$ cat src/rtl/order_sequencer_if.sv
// Bundle of handshake, decode and status signals between the order sequencer
// and its memory / decode / arithmetic neighbours.
interface order_sequencer_if #(
  parameter int ADDR_W = 10
);
  logic              start;
  logic              mem_ack;
  logic [ADDR_W-1:0] order_addr;
  logic              c10;
  logic              c22;
  logic              c25;
  logic              acc_sign;
  logic              exec_done;

  logic              mem_req;
  logic [ADDR_W-1:0] mem_addr;
  logic              order_load;
  logic              exec_start;
  logic              order_stage;
  logic              halted;
  logic              fault;

  modport master (
    input  start, mem_ack, order_addr, c10, c22, c25, acc_sign, exec_done,
    output mem_req, mem_addr, order_load, exec_start, order_stage, halted, fault
  );

  modport slave (
    output start, mem_ack, order_addr, c10, c22, c25, acc_sign, exec_done,
    input  mem_req, mem_addr, order_load, exec_start, order_stage, halted, fault
  );
endinterface

$ cat src/rtl/order_sequencer.sv
// Order sequencer: fetches orders from the sequence control tank address,
// resolves conditional jumps, and hands other orders to the arithmetic unit.
module order_sequencer #(
  parameter int ADDR_W       = 10,
  parameter int EXEC_TIMEOUT = 1023
) (
  input  logic              clk,
  input  logic              rst,
  order_sequencer_if.master bus
);
  localparam int CNT_W = $clog2(EXEC_TIMEOUT + 1);
  localparam logic [CNT_W-1:0] CNT_LAST = CNT_W'(EXEC_TIMEOUT - 1);

  typedef enum logic [2:0] {
    IDLE   = 3'd0,
    FETCH  = 3'd1,
    DECODE = 3'd2,
    EXEC   = 3'd3,
    WAIT   = 3'd4,
    STOP   = 3'd5
  } state_t;

  state_t            state_q, state_d;
  logic [ADDR_W-1:0] sct_q, sct_d;
  logic [CNT_W-1:0]  cnt_q, cnt_d;
  logic              fault_q, fault_d;
  logic              jump_taken;

  always_ff @(posedge clk or posedge rst) begin
    if (rst) begin
      state_q <= IDLE;
      sct_q   <= '0;
      cnt_q   <= '0;
      fault_q <= 1'b0;
    end else begin
      state_q <= state_d;
      sct_q   <= sct_d;
      cnt_q   <= cnt_d;
      fault_q <= fault_d;
    end
  end

  // E takes precedence over G when both decode lines are raised.
  assign jump_taken = bus.c25 ? ~bus.acc_sign : (bus.c10 & bus.acc_sign);

  always_comb begin
    state_d = state_q;
    sct_d   = sct_q;
    cnt_d   = cnt_q;
    fault_d = fault_q;
    case (state_q)
      IDLE, STOP: begin
        if (bus.start) begin
          sct_d   = '0;
          fault_d = 1'b0;
          state_d = FETCH;
        end
      end
      FETCH: begin
        if (bus.mem_ack) state_d = DECODE;
      end
      DECODE: begin
        if (bus.c22) begin
          state_d = STOP;
        end else if (bus.c25 || bus.c10) begin
          sct_d   = jump_taken ? bus.order_addr : sct_q + ADDR_W'(1);
          state_d = FETCH;
        end else begin
          state_d = EXEC;
        end
      end
      EXEC: begin
        cnt_d   = '0;
        state_d = WAIT;
      end
      WAIT: begin
        if (bus.exec_done) begin
          sct_d   = sct_q + ADDR_W'(1);
          state_d = FETCH;
        end else if (cnt_q == CNT_LAST) begin
          // SCT is left on the stalled order so it can be inspected.
          fault_d = 1'b1;
          state_d = STOP;
        end else begin
          cnt_d = cnt_q + CNT_W'(1);
        end
      end
      default: state_d = IDLE;
    endcase
  end

  assign bus.mem_req     = (state_q == FETCH);
  assign bus.mem_addr    = sct_q;
  assign bus.order_load  = (state_q == FETCH) && bus.mem_ack;
  assign bus.exec_start  = (state_q == EXEC);
  assign bus.order_stage = (state_q == FETCH) || (state_q == DECODE);
  assign bus.halted      = (state_q == IDLE) || (state_q == STOP);
  assign bus.fault       = fault_q;
endmodule

$ cat src/flat_wrapper.sv
// flat-port wrapper written by rule: the top's interface ports become plain ports
module order_sequencer_flat 
#(
  parameter int ADDR_W       = 10,
  parameter int EXEC_TIMEOUT = 1023
)
  (clk, rst, bus_start, bus_mem_ack, bus_order_addr, bus_c10, bus_c22, bus_c25, bus_acc_sign, bus_exec_done, bus_mem_req, bus_mem_addr, bus_order_load, bus_exec_start, bus_order_stage, bus_halted, bus_fault);
  order_sequencer_if #(.ADDR_W(ADDR_W)) bus_i ();
  input  logic clk;
  input  logic rst;
  input wire logic [$bits(bus_i.start)-1:0] bus_start;
  input wire logic [$bits(bus_i.mem_ack)-1:0] bus_mem_ack;
  input wire logic [$bits(bus_i.order_addr)-1:0] bus_order_addr;
  input wire logic [$bits(bus_i.c10)-1:0] bus_c10;
  input wire logic [$bits(bus_i.c22)-1:0] bus_c22;
  input wire logic [$bits(bus_i.c25)-1:0] bus_c25;
  input wire logic [$bits(bus_i.acc_sign)-1:0] bus_acc_sign;
  input wire logic [$bits(bus_i.exec_done)-1:0] bus_exec_done;
  output wire logic [$bits(bus_i.mem_req)-1:0] bus_mem_req;
  output wire logic [$bits(bus_i.mem_addr)-1:0] bus_mem_addr;
  output wire logic [$bits(bus_i.order_load)-1:0] bus_order_load;
  output wire logic [$bits(bus_i.exec_start)-1:0] bus_exec_start;
  output wire logic [$bits(bus_i.order_stage)-1:0] bus_order_stage;
  output wire logic [$bits(bus_i.halted)-1:0] bus_halted;
  output wire logic [$bits(bus_i.fault)-1:0] bus_fault;
  assign bus_i.start = bus_start;
  assign bus_i.mem_ack = bus_mem_ack;
  assign bus_i.order_addr = bus_order_addr;
  assign bus_i.c10 = bus_c10;
  assign bus_i.c22 = bus_c22;
  assign bus_i.c25 = bus_c25;
  assign bus_i.acc_sign = bus_acc_sign;
  assign bus_i.exec_done = bus_exec_done;
  assign bus_mem_req = bus_i.mem_req;
  assign bus_mem_addr = bus_i.mem_addr;
  assign bus_order_load = bus_i.order_load;
  assign bus_exec_start = bus_i.exec_start;
  assign bus_order_stage = bus_i.order_stage;
  assign bus_halted = bus_i.halted;
  assign bus_fault = bus_i.fault;
  order_sequencer #(.ADDR_W(ADDR_W), .EXEC_TIMEOUT(EXEC_TIMEOUT)) u_core (.clk(clk), .rst(rst), .bus(bus_i));
endmodule
$ cat config.mk
export PLATFORM = asap7
export DESIGN_NAME = order_sequencer_flat
export DESIGN_NICKNAME = d
export VERILOG_FILES = /design/src/rtl/order_sequencer_if.sv /design/src/rtl/order_sequencer.sv /design/src/flat_wrapper.sv
export SDC_FILE = /design/constraint.sdc
export NUM_CORES = 1
export LEC_CHECK = 0
export BUFFER_PORTS_ARGS = -buffer_cell BUFx2_ASAP7_75t_R
export CAP_MARGIN = 20
export CORE_UTILIZATION = 45
export CORNER = BC
export DETAILED_ROUTE_END_ITERATION = 6
export PLACE_DENSITY = 0.65
export SETUP_SLACK_MARGIN = 40.0
export SYNTH_ARGS = -nofsm -noshare
export SYNTH_HDL_FRONTEND = slang
export SYNTH_SLANG_ARGS = --single-unit
$ cat constraint.sdc
# times in ps, capacitances in fF
create_clock -name clk -period 230 [get_ports clk]
set_input_delay 23 -clock clk [delete_from_list [all_inputs] [get_ports clk]]
set_output_delay 23 -clock clk [all_outputs]
set_load 0.5 [all_outputs]
==> results of run 1 <==
Yosys cell counts, drive strengths merged:
master	count	area (um^2)
DFFASRHQN	24	9.10
AND2	10	0.875
OA21	16	1.63
AND3	13	1.14
OR4	6	0.612
AND4	6	0.612
AO32	9	1.05
AO21	6	0.525
AOI21	3	0.350
XNOR2	1	0.160
MAJ	1	0.131
XOR2	1	0.160
OR2	7	0.612
AO221	3	0.452
AOI22	1	0.146
BUF	12	1.02
OAI21	10	1.17
NOR2	9	0.846
NOR3	1	0.160
OR3	14	1.22
AO22	1	0.146
OR5	1	0.117
NAND2	1	0.0875
AO211	7	1.63
OA211	9	1.05
TIEHI	1	0.0437
INV	26	1.20
worst max-delay path, cell delays in order, from the launching register on:
cell	delay, ps
DFFASRHQNx1	47
BUFx6f	18
BUFx3	15
OR4x1	26
AO21x2	29
XOR2x2	28
AND2x2	14
power by group:
group          switching [uW]  internal, uW
clock network            51.9          20.5
registers                29.4           170
logic                     333           369
total                     415           560
flip-flops by register name, summed over array words and instances (netlist names):
register / count
u_core.bus.mem_addr: 10
u_core.cnt_q: 10
u_core.state_q: 3
u_core.bus.fault: 1
worst min path at each step:
stage                     slack, ps  cells past startpoint                          from                                  to
after detailed placement         46                      3  u_core.bus.fault$_DFFE_PP0P_        u_core.bus.fault$_DFFE_PP0P_
after floorplan                  40                      2             bus_order_addr[0]  u_core.bus.mem_addr[0]$_DFFE_PP0P_
after global placement           45                      3  u_core.bus.fault$_DFFE_PP0P_        u_core.bus.fault$_DFFE_PP0P_
final                            10                      3             bus_order_addr[7]  u_core.bus.mem_addr[7]$_DFFE_PP0P_
after global routing              9                      3             bus_order_addr[2]  u_core.bus.mem_addr[2]$_DFFE_PP0P_
after CTS                        10                      3             bus_order_addr[0]  u_core.bus.mem_addr[0]$_DFFE_PP0P_
through the flow:
step / total power (uW) / utilization / setup WS, ps / instances
floorplan: 657 / - / 31.8 / 222
global placement: 750 / 0.566 / 20.6 / 308
detailed placement: 752 / 0.566 / 21.2 / 308
CTS: 921 / 0.609 / 37.4 / 331
global route: 1010 / 0.627 / 33.7 / 339
finish: 974 / 0.627 / 38.4 / 339
logic make-up after synthesis:
logic type	Yosys count
compound gates	65
fa+ha+maj	1
flops	24
buf+inv	38
other cells	1
simple gates	68
xor+xnor	2
layer usage:
layer / vias up / track usage / routed length, um
M1: 875 / - / -
M2: 1205 / 0.175 / 220
M3: 120 / 0.152 / 275
M4: 25 / 0.0258 / 56
M5: 0 / 0.0175 / 16
M6: 0 / 0 / 0
M7: - / 0 / 0
layout make-up:
cell class / instances / area share
multi-input combinational: 139 / 0.447
sequential: 24 / 0.263
timing repair buffer: 68 / 0.168
tap: 54 / 0.0456
inverter: 26 / 0.0380
tie: 24 / 0.0304
clock buffer: 3 / 0.00633
clock inverter: 1 / 0.00211
what timing repair did:
action | CTS | global route
hold buffers | 0 | 0
resized for setup | 4 | 7
endpoints found under the setup margin | 25 | 20
pin swaps | 6 | 14
endpoints found under the hold margin | 0 | 0
setup buffers | 17 | 7
gates cloned | 2 | 1
==> results by group, run 1 <==
Placed design
  • Detail Placement HPWL: 380 um
  • Placer Congestion: 0.553
  • Placed inst area: 31.2 um^2
  • Buffers on Ports: 34

Synthesis
  • Compound-Gate Fraction of Synth Area: 0.311
  • Post-synthesis xor/xnor area fraction: 0.0122
  • Post-synthesis instance area: 26.2 um^2
  • Adder-Cell Fraction of Synth Area: 0.00500
  • Post-synth cell types: 33
  • Largest family of logic cells by synthesized area: compound AO/OA/AOI/OAI gates
  • Seq/Total Area, Yosys: 0.347
  • Yosys reg bits: 24
  • Synth warn: 1
  • Syn Area/Cell: 0.132 um^2
  • Mapped Cells: 199
  • Simple-gate share of the synthesized area: 0.239

Routing
  • Routed vias/inst: 6.56
  • Routed wire length: 567 um
  • Routed vias: 2,225
  • Drt pass-1 iters: 3
  • Antenna Nets Post-Route: 0
  • Initial drt markers: 43
  • DR WL/cell: 1.67 um
  • Residual DRC count: 0

Setup path
  • Crit. Startpoint: u_core.state_q[2]$_DFFE_PP0P_
  • Crit Path Class: reg -> reg
  • Critical path arrival: 217 ps
  • R2R Setup Slk: 38 ps
  • WP data required: 256 ps
  • FF-to-FF Start: u_core.state_q[2]$_DFFE_PP0P_
  • Crit. End Element: flip-flop
  • Critical path destination: u_core.cnt_q[1]$_DFFE_PP0P_
  • Critical-path maximum fanout: 8
  • Critical Path Start Type: flip-flop
  • R2R Path End: u_core.cnt_q[1]$_DFFE_PP0P_
  • Reg2reg path depth: 6

Die
  • FP Rows: 27
  • Die H: 9.64 um
  • Die ar.: 92.9 um^2
  • Core area: 55.1 um^2
  • Ports: 35
  • Starting Density: 0.476
  • Die width: 9.64 um

Power
  • Worst vdd ir: 7.17 mV
  • Pwr Density: 28,200 nW/um^2
  • Static leakage: 0.0200 uW

CTS
  • CTS Sinks: 24
  • Root Driver: BUFx2
  • Skew-Pair Late Insertion Delay: 37 ps
  • Clock buffer depth: 2
  • Number of H-tree levels: 1
  • TritonCTS Buffers: 3
  • Clock slew at reported path FFs: 32 ps
  • CTS tree: done

Timing
  • Fin. Hold Viols: 0
  • Final setup fails: 0
  • Final slew viol count: 0
  • Tcrit/Tclk final: 0.833
  • Fmax: 5220 MHz
  • Skew final: 3.08 ps
  • Rel. slew slack: 0.516
  • Hold Slack: 9.83 ps
  • Worst-Margin Slew: 155 ps
  • Minimum clock period: 192 ps
  • RSZ-0062 raised after global routing: yes
  • Setup TNS: 0 ps

Job
  • Max cap viols: 0

Global routing
  • Largest net degree at the start of global routing: 25
  • GRT overflow: 0
  • First-pass GRT wire length: 897 um
  • Total GRT Usage: 0.0760
  • Number of global-route vias before repair: 2,048

Final layout
  • Post-route cell area: 34.6 um^2
  • Multi-input logic area: 15.4 um^2
  • Antenna Cells: 0
  • Share of layout cells above drive strength 1: 0.474
  • Final nets: 305
  • Leading cell types in the layout, fill and taps excluded: 37 x BUFx2, 28 x BUFx3, 24 x DFFASRHQNx1, 24 x TIEHIx1, 22 x INVx1
  • Fill count: 320
  • Commonest non-fill, non-tap cell in the layout: BUFx2
  • Area Overhead vs Synth: 31.7%
  • Reg area: 9.10 um^2

Run status
  • Outcome: complete, no violations

Hold path
  • Hold/Removal Path Class: in -> reg
(Power assumes the default switching activity.)
==> run 2, diff against run 1 <==
--- a/config.mk
+++ b/config.mk
@@ -10,7 +10,7 @@
 export CORE_UTILIZATION = 45
 export CORNER = BC
 export DETAILED_ROUTE_END_ITERATION = 6
-export PLACE_DENSITY = 0.65
+export PLACE_DENSITY = 0.67
 export SETUP_SLACK_MARGIN = 40.0
 export SYNTH_ARGS = -nofsm -noshare
 export SYNTH_HDL_FRONTEND = slang
==> constraint.sdc (replaced) <==
# times in ps, capacitances in fF
create_clock -name clk -period 170 [get_ports clk]
set_input_delay 17 -clock clk [delete_from_list [all_inputs] [get_ports clk]]
set_output_delay 17 -clock clk [all_outputs]
set_load 0.5 [all_outputs]
==> results by group, run 2 (same netlist as run 1, synthesis figures left out) <==
Setup path
  • Crit Path Class: reg -> out (was reg -> reg)
  • WP data required: 153 ps (was 256 ps)
  • Sum of buffers and inverters on the critical path: 4 (was 2)
  • Critical-path maximum fanout: 6 (was 8)
  • Critical path arrival: 174 ps (was 217 ps)
  • R2R Setup Slk: -21 ps (was 38 ps)
  • Crit-path max cell delay: 50 ps (was 47 ps)
  • Critical Path Start Type: flip-flop (unchanged)
  • Crit path top cell by count: BUFx6f
  • Worst path cell trace: BUFx6f -> INVx5 -> BUFx6f -> AND3x1 -> AND2x2 -> BUFx3 (was BUFx6f -> BUFx3 -> OR4x1 -> AO21x2 -> XOR2x2 -> AND2x2)
  • Crit. End Element: primary output (was flip-flop)
  • Top delay family on crit path: flip-flops (unchanged)
  • CP max-delay cell: DFFASRHQNx1 (unchanged)

Final layout
  • Final nets: 324 (was 305)
  • Leading cell types in the layout, fill and taps excluded: 52 x BUFx3, 26 x BUFx2, 24 x DFFASRHQNx1, 24 x TIEHIx1, 16 x OA21x2 (was 37 x BUFx2, 28 x BUFx3, 24 x DFFASRHQNx1, 24 x TIEHIx1, 22 x INVx1)
  • Area Overhead vs Synth: 40.9% (was 31.7%)
  • Share of layout cells above drive strength 1: 0.543 (was 0.474)
  • Antenna Cells: 0 (unchanged)
  • Commonest non-fill, non-tap cell in the layout: BUFx3 (was BUFx2)
  • Finished Layout Cells: 358 (was 339)

Routing
  • DR WL/cell: 1.66 um (was 1.67 um)
  • Routed wire length: 595 um (was 567 um)
  • Routed vias/inst: 6.44 (was 6.56)
  • M3 routed WL: 299 um (was 275 um)
  • Residual DRC count: 0 (unchanged)
  • Initial drt markers: 27 (was 43)
  • M4 wire len: 55 um (was 56 um)
  • M2 Wirelength: 221 um (was 220 um)
  • Antenna Nets Post-Route: 0 (unchanged)
  • Drt pass-1 iters: 2 (was 3)
  • Routed vias: 2,307 (was 2,225)

Die
  • Core area: 55.1 um^2 (unchanged)
  • Die H: 9.64 um (unchanged)
  • Ports: 35 (unchanged)
  • FP Rows: 27 (unchanged)
  • Starting Density: 0.476 (unchanged)
  • Die ar.: 92.9 um^2 (unchanged)
  • Die width: 9.64 um (unchanged)

Timing
  • Skew final: 4.13 ps (was 3.08 ps)
  • Rel. slew slack: 0.823 (was 0.516)
  • Worst-Margin Slew: 56.6 ps (was 155 ps)
  • Fin. Hold Viols: 0 (unchanged)
  • Minimum clock period: 191 ps
  • Tcrit/Tclk final: 1.12
  • Final setup fails: 27 (was 0)
  • RSZ-0062 raised after global routing: yes (unchanged)
  • Fmax: 5240 MHz
  • Setup TNS: -431 ps (was 0 ps)
  • Final slew viol count: 0 (unchanged)
  • Setup ws final: -21.0 ps (was 38.4 ps)

Global routing
  • Total GRT Usage: 0.0821 (was 0.0760)
  • First-pass GRT wire length: 967 um (was 897 um)
  • Number of global-route vias before repair: 2,188 (was 2,048)
  • GRT overflow: 0 (unchanged)
  • Largest net degree at the start of global routing: 25 (unchanged)

CTS
  • CTS Sinks: 24 (unchanged)
  • Clock slew at reported path FFs: 32 ps (about the same)
  • Skew-Pair Late Insertion Delay: 37 ps (about the same)
  • Clock buffer depth: 2 (unchanged)
  • Number of H-tree levels: 1 (unchanged)
  • Root Driver: BUFx2 (unchanged)
  • TritonCTS Buffers: 3 (unchanged)
  • CTS tree: done (unchanged)

Power
  • Tot Pwr: 1450 uW (was 974 uW)
  • Static leakage: 0.0236 uW (was 0.0200 uW)
  • Worst vdd ir: 8.47 mV (was 7.17 mV)
  • Pwr Density: 39,200 nW/um^2 (was 28,200 nW/um^2)

Hold path
  • Hold/Removal Path Class: in -> reg (unchanged)

Run status
  • Outcome: finished, violations left (was complete, no violations)
  • Failing checks: setup timing

Placed design
  • Buffers on Ports: 34 (unchanged)
  • Detail Placement HPWL: 414 um (was 380 um)
  • Placer Congestion: 0.557 (was 0.553)
  • DP Cell Count: 333 (was 308)

Job
  • Max cap viols: 0 (unchanged)
run 2: cell type report:
type / count / area, um^2
fill: 307 / 18.1
multi-input combinational: 137 / 15.2
sequential: 24 / 9.10
timing repair buffer: 89 / 8.24
tap: 54 / 1.57
inverter: 26 / 1.46
tie: 24 / 1.05
clock buffer: 4 / 0.394
run 2: timing repair:
| item | CTS | global route |
|---|---|---|
| hold buffers | 1 | 0 |
| pin swaps | 17 | 8 |
| setup buffers | 13 | 5 |
| resized for setup | 39 | 7 |
| endpoints found under the hold margin | 24 | 0 |
| endpoints found under the setup margin | 38 | 39 |
| cloned | 2 | 0 |
run 2: worst paths after layout:
kind / from / to / depth (start not counted)
max: u_core.state_q[0]$_DFFE_PP0P_ / bus_order_load / 6
min: bus_order_addr[2] / u_core.bus.mem_addr[2]$_DFFE_PP0P_ / 3
max reg2reg: u_core.state_q[2]$_DFFE_PP0P_ / u_core.bus.mem_addr[4]$_DFFE_PP0P_ / 7
min reg2reg: u_core.bus.fault$_DFFE_PP0P_ / u_core.bus.fault$_DFFE_PP0P_ / 3
max in group asynchronous: rst / u_core.cnt_q[1]$_DFFE_PP0P_ / 4
min in group asynchronous: rst / u_core.cnt_q[7]$_DFFE_PP0P_ / 4
run 2: report_power, final:
group | internal (uW) | switching [uW]
combinational | 590 | 471
clock | 50.7 | 67.8
sequential | 231 | 41.7
total | 871 | 581
run 2: through the flow:
| stage | setup slack (ps) | area (um^2) | hold WS [ps] | util |
|---|---|---|---|---|
| 2_1_floorplan | -28.2 | 27.6 | 34.3 | - |
| 3_3_place_gp | -10.9 | 33.7 | 39.9 | 0.612 |
| 3_5_place_dp | -12.3 | 33.7 | 40.0 | 0.612 |
| 4_1_cts | -20.8 | 36.4 | 5.22 | 0.660 |
| 5_1_grt | -26.4 | 37.0 | 3.21 | 0.671 |
| 6_report | -21.0 | 37.0 | 4.67 | 0.671 |
run 2: per-layer routing:
metal  global-route usage  share of wire
M6                      0              0
M3                  0.172           0.50
M4                 0.0217          0.092
M5                 0.0237          0.030
M7                      0              0
M2                  0.180           0.37
run 2: tightest hold or removal path: stages:
cell     delay (ps)
BUFx2            10
AO32x1           14
AO211x2          16
==> run 3, diff against run 2 <==
--- a/config.mk
+++ b/config.mk
@@ -7,6 +7,7 @@
 export LEC_CHECK = 0
 export BUFFER_PORTS_ARGS = -buffer_cell BUFx2_ASAP7_75t_R
 export CAP_MARGIN = 20
+export CORE_ASPECT_RATIO = 0.7
 export CORE_UTILIZATION = 45
 export CORNER = BC
 export DETAILED_ROUTE_END_ITERATION = 6
==> results by group, run 3 (same netlist as run 1, synthesis figures left out) <==
Global routing
  • Largest net degree at the start of global routing: 25 (unchanged)
  • M4 Track Usage GR: 0.0237 (was 0.0217)
  • First-pass GRT wire length: 1010 um (was 967 um)
  • GRT overflow: 0 (unchanged)
  • GRT Max-Usage Layer: M2 (unchanged)
  • M2 Track Usage GR: 0.211 (was 0.180)
  • Number of global-route vias before repair: 2,195 (was 2,188)
  • Routing usage on M3: 0.156 (was 0.172)
  • Total GRT Usage: 0.0845 (was 0.0821)

Final layout
  • Commonest non-fill, non-tap cell in the layout: BUFx3 (unchanged)
  • Leading cell types in the layout, fill and taps excluded: 52 x BUFx3, 26 x BUFx2, 24 x DFFASRHQNx1, 24 x TIEHIx1, 16 x OA21x2 (unchanged)
  • Fill count: 318 (was 307)
  • Share of layout cells above drive strength 1: 0.539 (was 0.543)
  • Area Overhead vs Synth: 39.9% (was 40.9%)
  • Post-route cell area: 36.7 um^2 (was 37.0 um^2)
  • Final nets: 324 (unchanged)
  • Antenna Cells: 0 (unchanged)

Timing
  • Skew final: 3.58 ps (was 4.13 ps)
  • Final slew viol count: 0 (unchanged)
  • RSZ-0062 raised after global routing: yes (unchanged)
  • Tcrit/Tclk final: 1.13 (was 1.12)
  • Fmax: 5220 MHz (was 5240 MHz)
  • Worst-Margin Slew: 58.7 ps (was 56.6 ps)
  • Minimum clock period: 192 ps (was 191 ps)
  • Setup ws final: -21.7 ps (was -21.0 ps)
  • Rel. slew slack: 0.817 (was 0.823)
  • Fin. Hold Viols: 0 (unchanged)
  • Setup TNS: -379 ps (was -431 ps)
  • Final setup fails: 25 (was 27)

Power
  • Internal power: 851 uW (was 871 uW)
  • Worst vdd ir: 13.7 mV (was 8.47 mV)
  • Switching power total: 588 uW (was 581 uW)
  • Static leakage: 0.0237 uW (was 0.0236 uW)
  • Pwr Density: 39,200 nW/um^2 (about the same)
  • Sequential power share: 0.186 (was 0.188)
  • Clock Power Share: 0.083 (was 0.082)
  • Combinational power share: 0.731 (about the same)
  • Fraction of power spent switching nets: 0.409 (was 0.400)

Die
  • FP Rows: 23 (was 27)
  • Core area: 56.3 um^2 (was 55.1 um^2)
  • Die H: 8.39 um (was 9.64 um)
  • Starting Density: 0.466 (was 0.476)
  • Die ar.: 93.3 um^2 (was 92.9 um^2)
  • Die width: 11.1 um (was 9.64 um)
  • Ports: 35 (unchanged)

CTS
  • Clock slew at reported path FFs: 32 ps (about the same)
  • TritonCTS Buffers: 3 (unchanged)
  • Number of H-tree levels: 1 (unchanged)
  • CTS Sinks: 24 (unchanged)
  • CTS tree: done (unchanged)
  • Skew-Pair Late Insertion Delay: 37 ps (about the same)
  • Clock buffer depth: 2 (unchanged)
  • Root Driver: BUFx2 (unchanged)

Run status
  • Failing checks: setup timing (unchanged)
  • Outcome: finished, violations left (unchanged)

Setup path
  • Critical path arrival: 216 ps (was 174 ps)
  • WP data required: 195 ps (was 153 ps)
  • Crit Path Class: reg -> reg (was reg -> out)
  • Critical-path maximum fanout: 8 (was 6)
  • Crit. End Element: flip-flop (was primary output)
  • Critical Path Start Type: flip-flop (unchanged)

Placed design
  • Placer Congestion: 0.551 (was 0.557)
  • Buffers on Ports: 34 (unchanged)
  • Worst Setup Slack post-DPL: -30.7 ps (was -12.3 ps)
  • Placed inst area: 33.1 um^2 (was 33.7 um^2)
  • Detail Placement HPWL: 421 um (was 414 um)

Job
  • Max cap viols: 0 (unchanged)

Routing
  • Residual DRC count: 0 (unchanged)
  • Routed vias/inst: 6.90 (was 6.44)
  • DR WL/cell: 1.81 um (was 1.66 um)
  • Routed vias: 2,416 (was 2,307)
  • Antenna Nets Post-Route: 0 (unchanged)
  • Initial drt markers: 63 (was 27)
  • Drt pass-1 iters: 2 (unchanged)
  • Routed wire length: 634 um (was 595 um)

Hold path
  • Hold/Removal Path Class: in -> reg (unchanged)
==> run 3: final timing paths <==
kind / start / end / slack (ps) / cells past startpoint
min in group asynchronous: rst / u_core.bus.mem_addr[7]$_DFFE_PP0P_ / 7 / 4
max in group asynchronous: rst / u_core.bus.mem_addr[6]$_DFFE_PP0P_ / 144 / 4
setup reg to reg: u_core.state_q[1]$_DFFE_PP0P_ / u_core.cnt_q[7]$_DFFE_PP0P_ / -22 / 7
hold reg to reg: u_core.bus.fault$_DFFE_PP0P_ / u_core.bus.fault$_DFFE_PP0P_ / 47 / 3
setup / recovery: u_core.state_q[1]$_DFFE_PP0P_ / u_core.cnt_q[7]$_DFFE_PP0P_ / -22 / 7
hold / removal: bus_order_addr[0] / u_core.bus.mem_addr[0]$_DFFE_PP0P_ / 5 / 3
==> run 3: what timing repair did <==
action,4_1_cts,5_1_grt
setup buffers,17,5
hold buffers,1,0
cloned,2,0
setup endpoints to repair,39,39
gates resized for setup,39,8
endpoints found under the hold margin,18,0
pin swaps,18,9
==> run 3: through the flow <==
step                      hold slack, ps  utilization  power [uW]  cells
after floorplan                     34.3            -         918    222
after global placement              39.9        0.587        1120    321
after detailed placement            40.0        0.587        1130    321
after CTS                           5.12        0.640        1390    345
after global routing                4.60        0.652        1480    350
final                               4.85        0.652        1440    350
==> run 3: per-layer routing <==
layer	routed length [um]	up-vias
M7	0	-
M6	0	0
M5	16	0
M4	75	20
M3	294	168
M2	248	1318
M1	-	910
==> run 3: power by group through the flow <==
stage,clock (uW),sequential (uW),combinational [uW]
after floorplan,0,286,632
after global placement,0,274,847
after detailed placement,0,276,850
after CTS,118,267,1010
after global routing,123,272,1090
final,119,268,1050
==> run 3: layout make-up <==
type,count,area (um^2),share of cell area
Tie cell,24,1.05,0.0286
Clock buffer,4,0.394,0.0107
Inverter,26,1.50,0.0409
Tap cell,46,1.34,0.0365
Timing Repair Buffer,88,8.12,0.221
Multi-Input combinational cell,138,15.2,0.414
Sequential cell,24,9.10,0.248
==> run 3: critical path: stages, from the launching register on <==
cell         delay [ps]
DFFASRHQNx1          51
BUFx3                18
INVx4                 6
OR4x1                30
BUFx3                17
AO211x2              25
OAI21x1              11
AND3x1               18
